===== src/rtl/alu_rx_sequencer.sv =====
// -----------------------------------------------------------------------------
// alu_rx_sequencer
//
// Collects three bytes from a serial receiver (operand A, operand B, opcode),
// presents them as registered inputs to a combinational ALU, captures the ALU
// result and hands it to a byte transmitter through a start/done handshake.
//
// Ports
//   i_clk          system clock, rising edge
//   i_reset        synchronous active-high reset
//   i_rx_data      received byte, qualified by i_rx_done
//   i_rx_done      one-cycle pulse, byte available
//   i_alu_result   combinational ALU output
//   i_tx_done      one-cycle pulse, transmitter finished
//   o_alu_data_A   registered operand A
//   o_alu_data_B   registered operand B
//   o_alu_op       registered opcode
//   o_tx_data      registered result byte for the transmitter
//   o_tx_start     one-cycle pulse, start transmitting o_tx_data
//   o_busy         high while a result is being computed/sent
//   o_error        one-cycle pulse after an invalid opcode byte
// -----------------------------------------------------------------------------
module alu_rx_sequencer #(
    parameter int NB_DATA = 8,
    parameter int NB_OP   = 6
) (
    input  logic               i_clk,
    input  logic               i_reset,
    input  logic [NB_DATA-1:0] i_rx_data,
    input  logic               i_rx_done,
    input  logic [NB_DATA-1:0] i_alu_result,
    input  logic               i_tx_done,
    output logic [NB_DATA-1:0] o_alu_data_A,
    output logic [NB_DATA-1:0] o_alu_data_B,
    output logic [NB_OP-1:0]   o_alu_op,
    output logic [NB_DATA-1:0] o_tx_data,
    output logic               o_tx_start,
    output logic               o_busy,
    output logic               o_error
);

    typedef enum logic [2:0] {
        WAIT_A,
        WAIT_B,
        WAIT_OP,
        CALC,
        SEND,
        WAIT_TX
    } state_t;

    localparam int NUM_OPS = 8;

    localparam logic [NB_OP-1:0] OP_ADD = NB_OP'(6'b100000);

    // Table of legal opcodes, one NB_OP-wide slot per entry.
    localparam logic [NUM_OPS*NB_OP-1:0] OP_TABLE = {
        NB_OP'(6'b100000),  // ADD
        NB_OP'(6'b100010),  // SUB
        NB_OP'(6'b100100),  // AND
        NB_OP'(6'b100101),  // OR
        NB_OP'(6'b100110),  // XOR
        NB_OP'(6'b000011),  // SRA
        NB_OP'(6'b000010),  // SRL
        NB_OP'(6'b100111)   // NOR
    };

    state_t             state_reg,   state_next;
    logic [NB_DATA-1:0] data_a_reg,  data_a_next;
    logic [NB_DATA-1:0] data_b_reg,  data_b_next;
    logic [NB_OP-1:0]   op_reg,      op_next;
    logic [NB_DATA-1:0] tx_data_reg, tx_data_next;
    logic               tx_start_reg, tx_start_next;
    logic               busy_reg,    busy_next;
    logic               error_reg,   error_next;

    // ------------------------------------------------------------------
    // Opcode validation: upper bits must be zero and the low bits must
    // match one table entry.
    // ------------------------------------------------------------------
    logic [NUM_OPS-1:0] op_match;
    logic               upper_zero;
    logic               op_valid;

    generate
        for (genvar gi = 0; gi < NUM_OPS; gi++) begin : g_op_match
            assign op_match[gi] =
                (i_rx_data[NB_OP-1:0] == OP_TABLE[gi*NB_OP +: NB_OP]);
        end
    endgenerate

    // Shift form keeps this legal even when NB_OP == NB_DATA.
    assign upper_zero = ((i_rx_data >> NB_OP) == '0);
    assign op_valid   = upper_zero && (|op_match);

    // ------------------------------------------------------------------
    // State and datapath registers
    // ------------------------------------------------------------------
    always_ff @(posedge i_clk) begin
        if (i_reset) begin
            state_reg    <= WAIT_A;
            data_a_reg   <= '0;
            data_b_reg   <= '0;
            op_reg       <= OP_ADD;
            tx_data_reg  <= '0;
            tx_start_reg <= 1'b0;
            busy_reg     <= 1'b0;
            error_reg    <= 1'b0;
        end else begin
            state_reg    <= state_next;
            data_a_reg   <= data_a_next;
            data_b_reg   <= data_b_next;
            op_reg       <= op_next;
            tx_data_reg  <= tx_data_next;
            tx_start_reg <= tx_start_next;
            busy_reg     <= busy_next;
            error_reg    <= error_next;
        end
    end

    // ------------------------------------------------------------------
    // Next-state and next-output logic
    // ------------------------------------------------------------------
    always_comb begin
        state_next   = state_reg;
        data_a_next  = data_a_reg;
        data_b_next  = data_b_reg;
        op_next      = op_reg;
        tx_data_next = tx_data_reg;
        error_next   = 1'b0;

        unique case (state_reg)
            WAIT_A: begin
                if (i_rx_done) begin
                    data_a_next = i_rx_data;
                    state_next  = WAIT_B;
                end
            end
            WAIT_B: begin
                if (i_rx_done) begin
                    data_b_next = i_rx_data;
                    state_next  = WAIT_OP;
                end
            end
            WAIT_OP: begin
                if (i_rx_done) begin
                    if (op_valid) begin
                        op_next    = i_rx_data[NB_OP-1:0];
                        state_next = CALC;
                    end else begin
                        // Bad opcode aborts the command; the op register
                        // keeps the last legal opcode.
                        error_next = 1'b1;
                        state_next = WAIT_A;
                    end
                end
            end
            CALC: begin
                // ALU inputs have been stable for a full cycle here.
                tx_data_next = i_alu_result;
                state_next   = SEND;
            end
            SEND: begin
                state_next = WAIT_TX;
            end
            WAIT_TX: begin
                if (i_tx_done) begin
                    state_next = WAIT_A;
                end
            end
            default: begin
                state_next = WAIT_A;
            end
        endcase

        // Registered outputs are decoded from the state being entered so
        // they line up with that state without any combinational path.
        tx_start_next = (state_next == SEND);
        busy_next     = (state_next == CALC) || (state_next == SEND) ||
                        (state_next == WAIT_TX);
    end

    assign o_alu_data_A = data_a_reg;
    assign o_alu_data_B = data_b_reg;
    assign o_alu_op     = op_reg;
    assign o_tx_data    = tx_data_reg;
    assign o_tx_start   = tx_start_reg;
    assign o_busy       = busy_reg;
    assign o_error      = error_reg;

endmodule


===== config.mk =====
export PLATFORM = ihp-sg13g2
export DESIGN_NAME = alu_rx_sequencer
export DESIGN_NICKNAME = d
export VERILOG_FILES = /design/src/rtl/alu_rx_sequencer.sv
export SDC_FILE = /design/constraint.sdc
export NUM_CORES = 1
export LEC_CHECK = 0
export BUFFER_PORTS_ARGS = -buffer_cell sg13g2_buf_1
export CAP_MARGIN = 20
export CORE_ASPECT_RATIO = 1.1
export CORE_MARGIN = 20
export CORE_UTILIZATION = 51
export DETAILED_ROUTE_END_ITERATION = 7
export PLACE_DENSITY = 0.8
export SYNTH_ARGS = -nofsm -noshare
export SYNTH_HDL_FRONTEND = slang
export SYNTH_SLANG_ARGS = --single-unit

===== constraint.sdc =====
create_clock -name i_clk -period 1.3 [get_ports i_clk]
set_input_delay 0.26 -clock i_clk [delete_from_list [all_inputs] [get_ports i_clk]]
set_output_delay 0.26 -clock i_clk [all_outputs]
set_load 0.005 [all_outputs]

# --- Word level (Yosys, flattened, before mapping) ---
# Index checks and enable logic that the tools add are counted.
op_classes:
  reduce_logical: 10
  div_mod_pow: 0
  addsub: 0
  multipliers: 0
  shift: 0
  n_eq_ne: 16
  bitwise_logic: 2
  order_cmp: 0
  muxes: 7
op_table:
  columns: ["op", "n"]
  rows:
  - ["$eq 6x6->1 const B", 6]
  - ["$pmux 3 s6", 1]
  - ["$eq 3x3->1 const B", 4]
  - ["$eq 6x2->1 const B", 2]
  - ["$mux 3", 4]
  - ["$eq 3x2->1 const B", 3]
  - ["$logic_not 8->1", 1]
  - ["$reduce_or 8->1", 1]
  - ["$reduce_and 2->1", 2]
  - ["$eq 3x1->1 const B", 1]
  - ["$logic_not 3->1", 1]
  - ["$reduce_and 3->1", 1]
  - ["$reduce_or 3->1", 1]
  - ["$logic_or 1x1->1", 2]
  - ["$mux 2", 1]
  - ["$not 1->1", 2]
  - ["$logic_and 1x1->1", 1]
  - ["$mux 1", 1]
word_totals:
  mem_count: 0
  input_bits: 20
  rom_bits: 0
  register_bits: 36
  latch_bits: 0
  wordCells: 43
  ram_bits: 0
  output_inout_bits: 33

# --- Longest topological paths before layout ---
# Gate-level depths: netlist (run 1).
logic_depth:
  depth_word: 9
  mapped_depth: 5
  mapped_depth_nobuf: 4

# --- Worst setup path before layout (run 1) ---
# No wires, ideal clock.
synth_timing:
  kind: "input-to-reg"
  start: "input i_rx_data[3]"
  end: "register op_reg[0] (netlist: o_alu_op[0])"
  t_required_ns: 1.178
  arrival_ns: 1.032
  setup_ns: 0.122
  setup_slack_ns: 0.146
  path_buffers: 1
  path_stages: 5
  path_cell_list: "or4_1 > a221oi_1 > and2_1 > buf_8 > mux2_1"
synth_via:
  elab_chain_len: 4
  word_cells_on_any_way: 11
  classes_between: "eq/ne (8); reduce/logical (3)"
synth_lines:
  columns: ["item", "line", "source"]
  rows:
  - ["start: declaration", "29", "input logic [NB_DATA-1:0] i_rx_data,"]
  - ["$eq 6x6->1 or $eq 6x2->1 (tied branches)", "87", "(i_rx_data[NB_OP-1:0] == OP_TABLE[gi*NB_OP +: NB_OP]);"]
  - ["$reduce_or 8->1 (*)", "93", "assign op_valid = upper_zero && (|op_match);"]
  - ["$logic_and 1x1->1 (*)", "93", null]
  - ["$reduce_and 3->1 (no source line) (*)", null, null]
  - ["end signal: assignment", "112", "op_reg <= op_next;"]
  - ["end: declaration", "70", "logic [NB_OP-1:0] op_reg, op_next;"]
# Mark *: on every way between the ends. The rest lies on a longest branch, timed or not.
# A chain may end at the register's enable or synchronous reset.

# --- Final worst setup path (run 1) ---
layout_timing:
  start: "register state_reg[0]"
  end: "register tx_data_reg[5] (netlist: o_tx_data[5])"
layout_via:
  elab_chain_len: 1
layout_lines:
  columns: ["item", "line", "source"]
  rows:
  - ["start: declaration", "67", "state_t state_reg, state_next;"]
  - ["start signal: assignment", "109", "state_reg <= state_next;"]
  - ["$eq 3x2->1", "131", "unique case (state_reg)"]
  - ["end signal: assignment", "113", "tx_data_reg <= tx_data_next;"]
  - ["end: declaration", "71", "logic [NB_DATA-1:0] tx_data_reg, tx_data_next;"]
# No other way between the ends.

==> run metrics, run 1 <==
Total Die Area=around 14000 µm²; CTS tree=done; Worst Path Required=between 1000 and 1500 ps; number of rows in the core area=20; H-tree depth=3; power density cells=between 600 and 700 nW/µm²; Setup crit start kind=flop; quantity of I/O buffers inserted on ports=52; critical path arrival=1190 ps; total of max-cap violations=0; total detailed-routing wirelength=5068 µm; Layout fillers=280; fraction of the yosys area taken by sequential cells=59.49%; GRT overflow=0; routed via count divided by cell count=4.711; chain of cells forming the critical path=nand3b_1 > buf_2 > mux2_1 > nor2b_1; post-detail-place hpwl=a little over 4000 µm; Most used DFF post-synth=dfrbpq_1; DRC violation count after routing=0; final hold violation count=0; Worst Skew=just under 6 ps; wire length on Metal3=2206 µm; initial standard-cell utilization of the core=54.11%; pin count of the biggest net entering global routing=9; first-pass GRT wire length=approximately 7700 µm; clock sinks=36; highest metal used=Metal5; post-cts hold buffer count=0; post-route clock period utilization=84.14%; FF+latch count, synth=36; Metal2 layer wirelength in the final routing=about 2800 µm; number of global-route vias before repair=1187; clock input transition at the sequential cells of the worst setup and hold paths=approximately 40 ps; maximum clock rate=914.2 MHz; gate count of the mapped netlist=140; layout net count=260; Post CTS Setup Buffer Count=0; average wire length per cell after detail routing=20.94 µm; # setup viols final=0; Largest stage delay, worst path=270 ps; combined area of all synthesized cells=2965 µm²; share of layout cells above drive strength 1=under 10%; class of the tightest hold or removal check=input port to flop; clk root buf=buf_4; Initial DRT Pass Iterations=4; Chip Width=112.7 µm; overall track demand over capacity in global routing=5.555%; Synth warnings=1; worst slew pin tran=242.7 ps; number of antenna violations at the first check in global routing=0; setup repair after global routing missed its margin=no; Detailed Route Iter0 Violations=60; Area growth syn-to-layout=26.56%; number of buffers added by the clock tree synthesis step=9; Clock Latency Late Sink=220 ps; io pins=53; number of max-fanout violations in the final report=0; status=finished clean; peak fanout along the critical path=8; slowest CP cell=dfrbpq_1; Fin Setup TNS=0 ps; count of vias placed by the detailed router=1140; Worst IR Drop VDD=between 6000 and 7000 µV; type of the worst setup path=flop to flop; total chip power=2.254 mW; number of distinct library cells after synthesis=24; antenna violation net count after detailed routing=0; syn_area_per_cell=21.18 µm²; commonest non-fill, non-tap cell in the layout=buf_1; commonest non-fill, non-tap cells in the layout=59 x buf_1, 36 x dfrbpq_1, 36 x tiehi; n_taps=0; number of cells upsized or downsized after cts=0; area inside the core boundary=5479 µm²; Routed Metal4 length=56 µm; Diodes inserted=0; shortest clock period the worst path allows after layout=around 1100 ps; Die Height=about 120 µm; category of the worst setup path capture point=flop; relative max-transition margin=90.32%; final weighted congestion of routability-driven global placement=around 0.53; clk buf depth=2; final slew viol count=0; leakage power of the design=around 120 nW
==> area by class of cell <==
| type | instances | area, µm² | area share [%] |
|---|---|---|---|
| inverters | 5 | 27.22 | 0.7253 |
| clock inverters | 4 | 21.77 | 0.5803 |
| tie cells | 36 | 261.3 | 6.963 |
| flip-flops and latches | 36 | 1764 | 47.00 |
| multi-input cells | 90 | 1092 | 29.11 |
| clock buffers | 9 | 130.6 | 3.482 |
| repair buffers | 62 | 455.4 | 12.14 |
==> power by group <==
part           internal, mW  switching (mW)
registers              1.55          0.0168
clock network         0.262           0.246
logic                 0.104          0.0787
total                  1.91           0.342
==> critical path: cells and delay by family (launching register included) <==
family                 cells  cell delay, ps
buffers and inverters      1             190
multiplexers               1             160
flip-flops                 1             270
AND/OR/NAND/NOR            2             360
==> synthesized netlist by cell type, types with 3 or more instances <==
master	count	area share, %
a21oi_1	3	0.92
dfrbpq_1	36	59
nand2b_1	3	0.92
nand3_1	3	0.92
nor3_1	3	0.92
mux2_1	25	15
and2_1	3	0.92
a21o_1	3	1.3
buf_1	7	1.7
nor2b_1	32	9.8
inv_1	5	0.92
nor2_1	3	0.73
==> worst paths after layout <==
kind	start	endpoint	slack, ps	cells after the start
hold / removal	i_reset	o_alu_op[4]	270	2
hold reg to reg	o_alu_op[4]	o_alu_op[4]	270	2
setup / recovery	state_reg[0]	o_tx_data[5]	210	4
setup reg to reg	state_reg[0]	o_tx_data[5]	210	4
==> per-layer routing <==
metal	up-vias	track usage (%)
Metal1	656	-
Metal2	470	14.04
Metal3	12	8.840
Metal4	2	0
Metal5	-	0
==> cells by family (layout without fill, tap and decap cells) <==
family | count (synthesis) | in the layout | share of synthesized area (%)
AO/OA/AOI/OAI | 9 | 9 | 3.365
multiplexers | 27 | 27 | 16.65
other | 1 | 36 | 0.2448
XOR/XNOR | 1 | 1 | 0.4896
buffers and inverters | 13 | 80 | 3.427
AND/OR/NAND/NOR | 53 | 53 | 16.34
flip-flops | 36 | 36 | 59.49
==> through the flow <==
stage	hold WS, ps	utilization [%]	instance area [µm²]	setup WS (ps)	std cells
after global routing	262.2	68.48	3752	104.7	242
after CTS	262.5	68.48	3752	191.2	242
after global placement	280.1	65.70	3600	140.0	229
after detailed placement	265.7	65.70	3600	100.8	229
after floorplan	260.4	-	3219	146.3	175
final	272.0	68.48	3752	206.1	242
No activity file was read; power rests on OpenSTA's default activity.
==> inputs of run 2 (changes only) <==
- CORE_UTILIZATION: 51 -> 46
- PLACE_DENSITY: 0.8 -> 0.76
- clock period: 1.3 -> 0.9 ns (I/O delays scaled with it)
==> run metrics, run 2 (synthesis results as in run 1) <==
setup repair after global routing missed its margin=yes; maximum clock rate=1070 MHz; io pins=53; standard cell area after detailed placement=3812 µm²; Die Height=124.2 µm; power density cells=between 800 and 900 nW/µm²; final hold violation count=0; clock sinks=36; Final WS setup=-34.18 ps; commonest non-fill, non-tap cell in the layout=buf_1; post-route clock period utilization=103.8%; post-detail-place hpwl=4490 µm; startpoint of the lowest-slack hold path=i_reset; peak fanout along the critical path=4; shortest clock period the worst path allows after layout=approximately 930 ps; type of the worst setup path=flop to flop; status=complete, but fails checks; quantity of I/O buffers inserted on ports=52; n_taps=0; worst reg2reg path startpoint=state_reg[2]; launch point of the worst path=state_reg[2]; area inside the core boundary=6058 µm²; total detailed-routing wirelength=5671 µm; layout net count=between 200 and 300; class of the tightest hold or removal check=input port to flop; Worst IR Drop VDD=between 6000 and 7000 µV; Clock Latency Late Sink=220 ps; Worst Skew=4.369 ps; number of antenna violations at the first check in global routing=0; number of rows in the core area=21; Area growth syn-to-layout=39.05%; worst slew pin tran=164.5 ps; DRC violation count after routing=0; count of vias placed by the detailed router=~1300; Initial DRT Pass Iterations=4; H-tree depth=3; Detailed Route Iter0 Violations=89; Chip Width=roughly 120 µm; final weighted congestion of routability-driven global placement=0.5256; Diodes inserted=0; relative max-transition margin=between 90% and 100%; antenna violation net count after detailed routing=0; number of max-fanout violations in the final report=0; initial standard-cell utilization of the core=48.94%; clk root buf=buf_4; Worst Path Required=1000 ps; Final Hold Slack=around 160 ps; category of the worst setup path capture point=flop; GRT overflow=0; share of layout cells above drive strength 1=15.24%; wire length on Metal3=2466 µm; CTS tree=done; total of max-cap violations=0; final cell count without fillers=269; pin count of the biggest net entering global routing=9; number of buffers added by the clock tree synthesis step=9; commonest non-fill, non-tap cells in the layout=75 x buf_1, 36 x tiehi, 34 x dfrbpq_1; violated checks=negative setup slack; Metal2 layer wirelength in the final routing=3131 µm; number of global-route vias before repair=about 1300; Routed Metal4 length=73 µm; critical path arrival=1030 ps; clock input transition at the sequential cells of the worst setup and hold paths=40 ps; overall track demand over capacity in global routing=5.618%; Setup crit start kind=flop; first-pass GRT wire length=8676 µm; leakage power of the design=139.1 nW; Post-Place Cells=250; Total Die Area=between 10000 and 15000 µm²; # setup viols final=19; final slew viol count=0; Non-Filler Cell Area, Final=4122 µm²; clk buf depth=2; Fin Setup TNS=-235.0 ps; routed via count divided by cell count=4.751; average wire length per cell after detail routing=21.08 µm
==> run 2: per-layer routing <==
layer   GRT usage [%]  vias to the layer above  share of wire, %
Metal2          15.07                      540                55
Metal5              0                        -                 0
Metal3          8.293                       18                43
Metal4              0                        0               1.3
Metal1              -                      720                 -
==> run 2: final timing paths <==
check / slack, ps / endpoint / depth (start not counted)
max: -30 / o_busy / 6
min: 160 / o_alu_op[4] / 2
max reg2reg: -30 / o_busy / 6
min reg2reg: 280 / o_alu_op[4] / 2
==> run 2: what timing repair did <==
action	in CTS	in global routing
setup endpoints to repair	27	32
gates resized for setup	8	16
setup buffers	4	3
hold buffers	0	0
pin swaps	1	3
==> run 2: final cells by class <==
class	count	area [µm²]
sequential	36	1767
timing repair buffer	89	763.9
clock buffer	9	130.6
clock inverter	4	21.77
multi-input combinational	90	1150
inverter	5	27.22
tie	36	261.3
fill	321	1936
==> run 2: critical path, cell delays in order, from the launching register on <==
cell      delay [ps]
dfrbpq_1         180
nand2b_2         120
buf_1             80
nor3_2            90
buf_2            120
nor2b_2          110
a21o_1           110
==> run 2: power breakdown <==
part	internal [mW]	switching, mW
Clock	0.379	0.374
Sequential	2.23	0.0218
Combinational	0.210	0.142
Total	2.82	0.538
==> run 2: stage by stage <==
step	utilization, %	setup slack [ps]	power [mW]
6_report	68.04	-34.18	3.363
5_1_grt	68.04	-100.9	3.482
3_3_place_gp	62.92	-139.2	2.586
3_5_place_dp	62.92	-172.6	2.594
2_1_floorplan	-	-169.1	2.466
4_1_cts	66.40	-49.52	3.360
==> inputs of run 3 (changes only) <==
==> constraint.sdc (replaced) <==
create_clock -name i_clk -period 0.9 [get_ports i_clk]
set_input_delay 0.225 -clock i_clk [delete_from_list [all_inputs] [get_ports i_clk]]
set_output_delay 0.225 -clock i_clk [all_outputs]
set_load 0.005 [all_outputs]
==> run metrics, run 3 (synthesis results as in run 1) <==
post-detail-place hpwl=4427 µm; final weighted congestion of routability-driven global placement=0.5292; share of layout cells above drive strength 1=12.69%; GRT overflow=0; final hold violation count=0; Detailed Route Iter0 Violations=38; area of the multi-input gates=1132 µm²; Die Height=around 120 µm; part of the total power dissipated in sequential elements=67.6%; total of max-cap violations=0; wire length on Metal3=2458 µm; first-pass GRT wire length=8632 µm; category of the worst setup path capture point=flop; H-tree depth=3; power share of the clock group=22.3%; Final WS setup=-33.41 ps; antenna violation net count after detailed routing=0; relative max-transition margin=93.97%; critical path arrival=1030 ps; clk buf depth=2; CTS tree=done; number of max-fanout violations in the final report=0; number of buffers added by the clock tree synthesis step=9; Area growth syn-to-layout=36.72%; io pins=53; Non-Filler Cell Area, Final=4053 µm²; layout net count=between 200 and 300; final slew viol count=0; commonest non-fill, non-tap cells in the layout=77 x buf_1, 36 x tiehi, 34 x dfrbpq_1; number of global-route vias before repair=1346; shortest clock period the worst path allows after layout=933.4 ps; status=complete, but fails checks; routed via count divided by cell count=around 4.5; overall track demand over capacity in global routing=5.548%; Sw Ratio=15.70%; # setup viols final=11; Metal2 layer wirelength in the final routing=3047 µm; worst setup slack before clock tree synthesis=-197.9 ps; Layout fillers=around 300; standard cell area after detailed placement=3816 µm²; sequential cell area=between 1500 and 2000 µm²; Clock Latency Late Sink=220 ps; setup repair after global routing missed its margin=yes; Worst IR Drop VDD=6556 µV; Diodes inserted=0; worst reg2reg path startpoint=state_reg[2]; Total Die Area=14470 µm²; pin count of the biggest net entering global routing=9; clock sinks=36; commonest non-fill, non-tap cell in the layout=buf_1; clk root buf=buf_4; initial standard-cell utilization of the core=48.94%; n_taps=0; DRC violation count after routing=0; clock input transition at the sequential cells of the worst setup and hold paths=40 ps; Initial DRT Pass Iterations=4; maximum clock rate=1071 MHz; total detailed-routing wirelength=5534 µm; number of antenna violations at the first check in global routing=0; startpoint of the lowest-slack hold path=i_reset; worst setup slack for register-to-register paths=-30 ps; class of the tightest hold or removal check=input port to flop; peak fanout along the critical path=8; number of rows in the core area=21; type of the worst setup path=flop to flop; Worst Skew=3.032 ps; violated checks=negative setup slack; quantity of I/O buffers inserted on ports=52; Routed Metal4 length=28 µm; Worst Path Required=990 ps; count of vias placed by the detailed router=1211; average wire length per cell after detail routing=20.65 µm; Setup crit start kind=flop; Chip Width=116.5 µm; post-route clock period utilization=103.7%; area inside the core boundary=~6100 µm²; leakage power of the design=146.2 nW; highest metal used=Metal4; terminus of the critical flop-to-flop path=o_alu_data_A[2]; Cell Int Power=around 2.8 mW; worst slew pin tran=around 150 ps; number of stages on the worst hold path=2; Switch Pwr=between 500 and 600 µW; power density cells=823.7 nW/µm²; endpoint with the worst hold slack=o_alu_op[3]; combinational group share of total power=10.1%; Register-to-Register Path Depth=5
## run 3: cell count changes in the layout (fill, tap and decap cells not counted), sizes merged
cell,previous run,this run
buf,98,97
## run 3: final cells by class
class,count,share of cell area [%]
Clock buffer,9,3.223
Clock inverter,4,0.5372
Inverter,5,0.6714
Multi-Input combinational cell,90,27.93
Sequential cell,36,43.60
Tie cell,36,6.446
Timing Repair Buffer,88,17.59
## run 3: how the worst max path moves through the flow
| stage | startpoint | to | slack (ps) | depth (start not counted) |
|---|---|---|---|---|
| 6_report | state_reg[2] | o_alu_data_A[2] | -30 | 5 |
| 5_1_grt | state_reg[2] | o_alu_data_A[0] | -90 | 5 |
| 4_1_cts | state_reg[2] | o_alu_data_A[3] | -40 | 5 |
| 3_5_place_dp | i_rx_data[3] | o_alu_op[2] | -200 | 5 |
| 3_3_place_gp | i_rx_data[4] | o_alu_op[2] | -180 | 5 |
| 2_1_floorplan | i_rx_data[3] | o_alu_op[0] | -210 | 5 |
## run 3: metal layers
metal	GRT usage (%)	up-vias
Metal1	-	715
Metal2	13.60	490
Metal3	9.146	6
Metal4	0	0
Metal5	0	-
## run 3: power by group through the flow
| stage | registers (mW) | clock network [mW] | logic [mW] |
|---|---|---|---|
| final | 2.26 | 0.744 | 0.336 |
| after global routing | 2.26 | 0.833 | 0.369 |
| after CTS | 2.26 | 0.768 | 0.324 |
| after detailed placement | 2.28 | 0 | 0.310 |
| after global placement | 2.28 | 0 | 0.303 |
| after floorplan | 2.28 | 0 | 0.186 |
## run 3: repair_timing
| item | 4_1_cts | 5_1_grt |
|---|---|---|
| setup endpoints to repair | 25 | 30 |
| setup buffers | 2 | 2 |
| pin swaps | 0 | 2 |
| gates cloned | 0 | 0 |
| resized for setup | 6 | 10 |
| hold buffers | 0 | 0 |
## run 3: worst max-delay path, stage by stage (launching register included)
cell	delay, ps
dfrbpq_1	180
nand2b_2	120
or3_1	180
buf_8	100
mux2_1	130
nor2b_1	100
## run 3: stage by stage
| stage | total power, mW | setup TNS [ps] | hold WS, ps | utilization (%) | cells |
|---|---|---|---|---|---|
| after CTS | 3.349 | -310.2 | 191.6 | 66.16 | 266 |
| final | 3.339 | -195.6 | 203.8 | 66.91 | 268 |
| after global routing | 3.464 | -1638 | 189.4 | 66.91 | 268 |
| after detailed placement | 2.592 | -3345 | 268.7 | 62.98 | 251 |
| after floorplan | 2.466 | -943.9 | 260.4 | - | 175 |
| after global placement | 2.583 | -2586 | 265.0 | 62.86 | 250 |
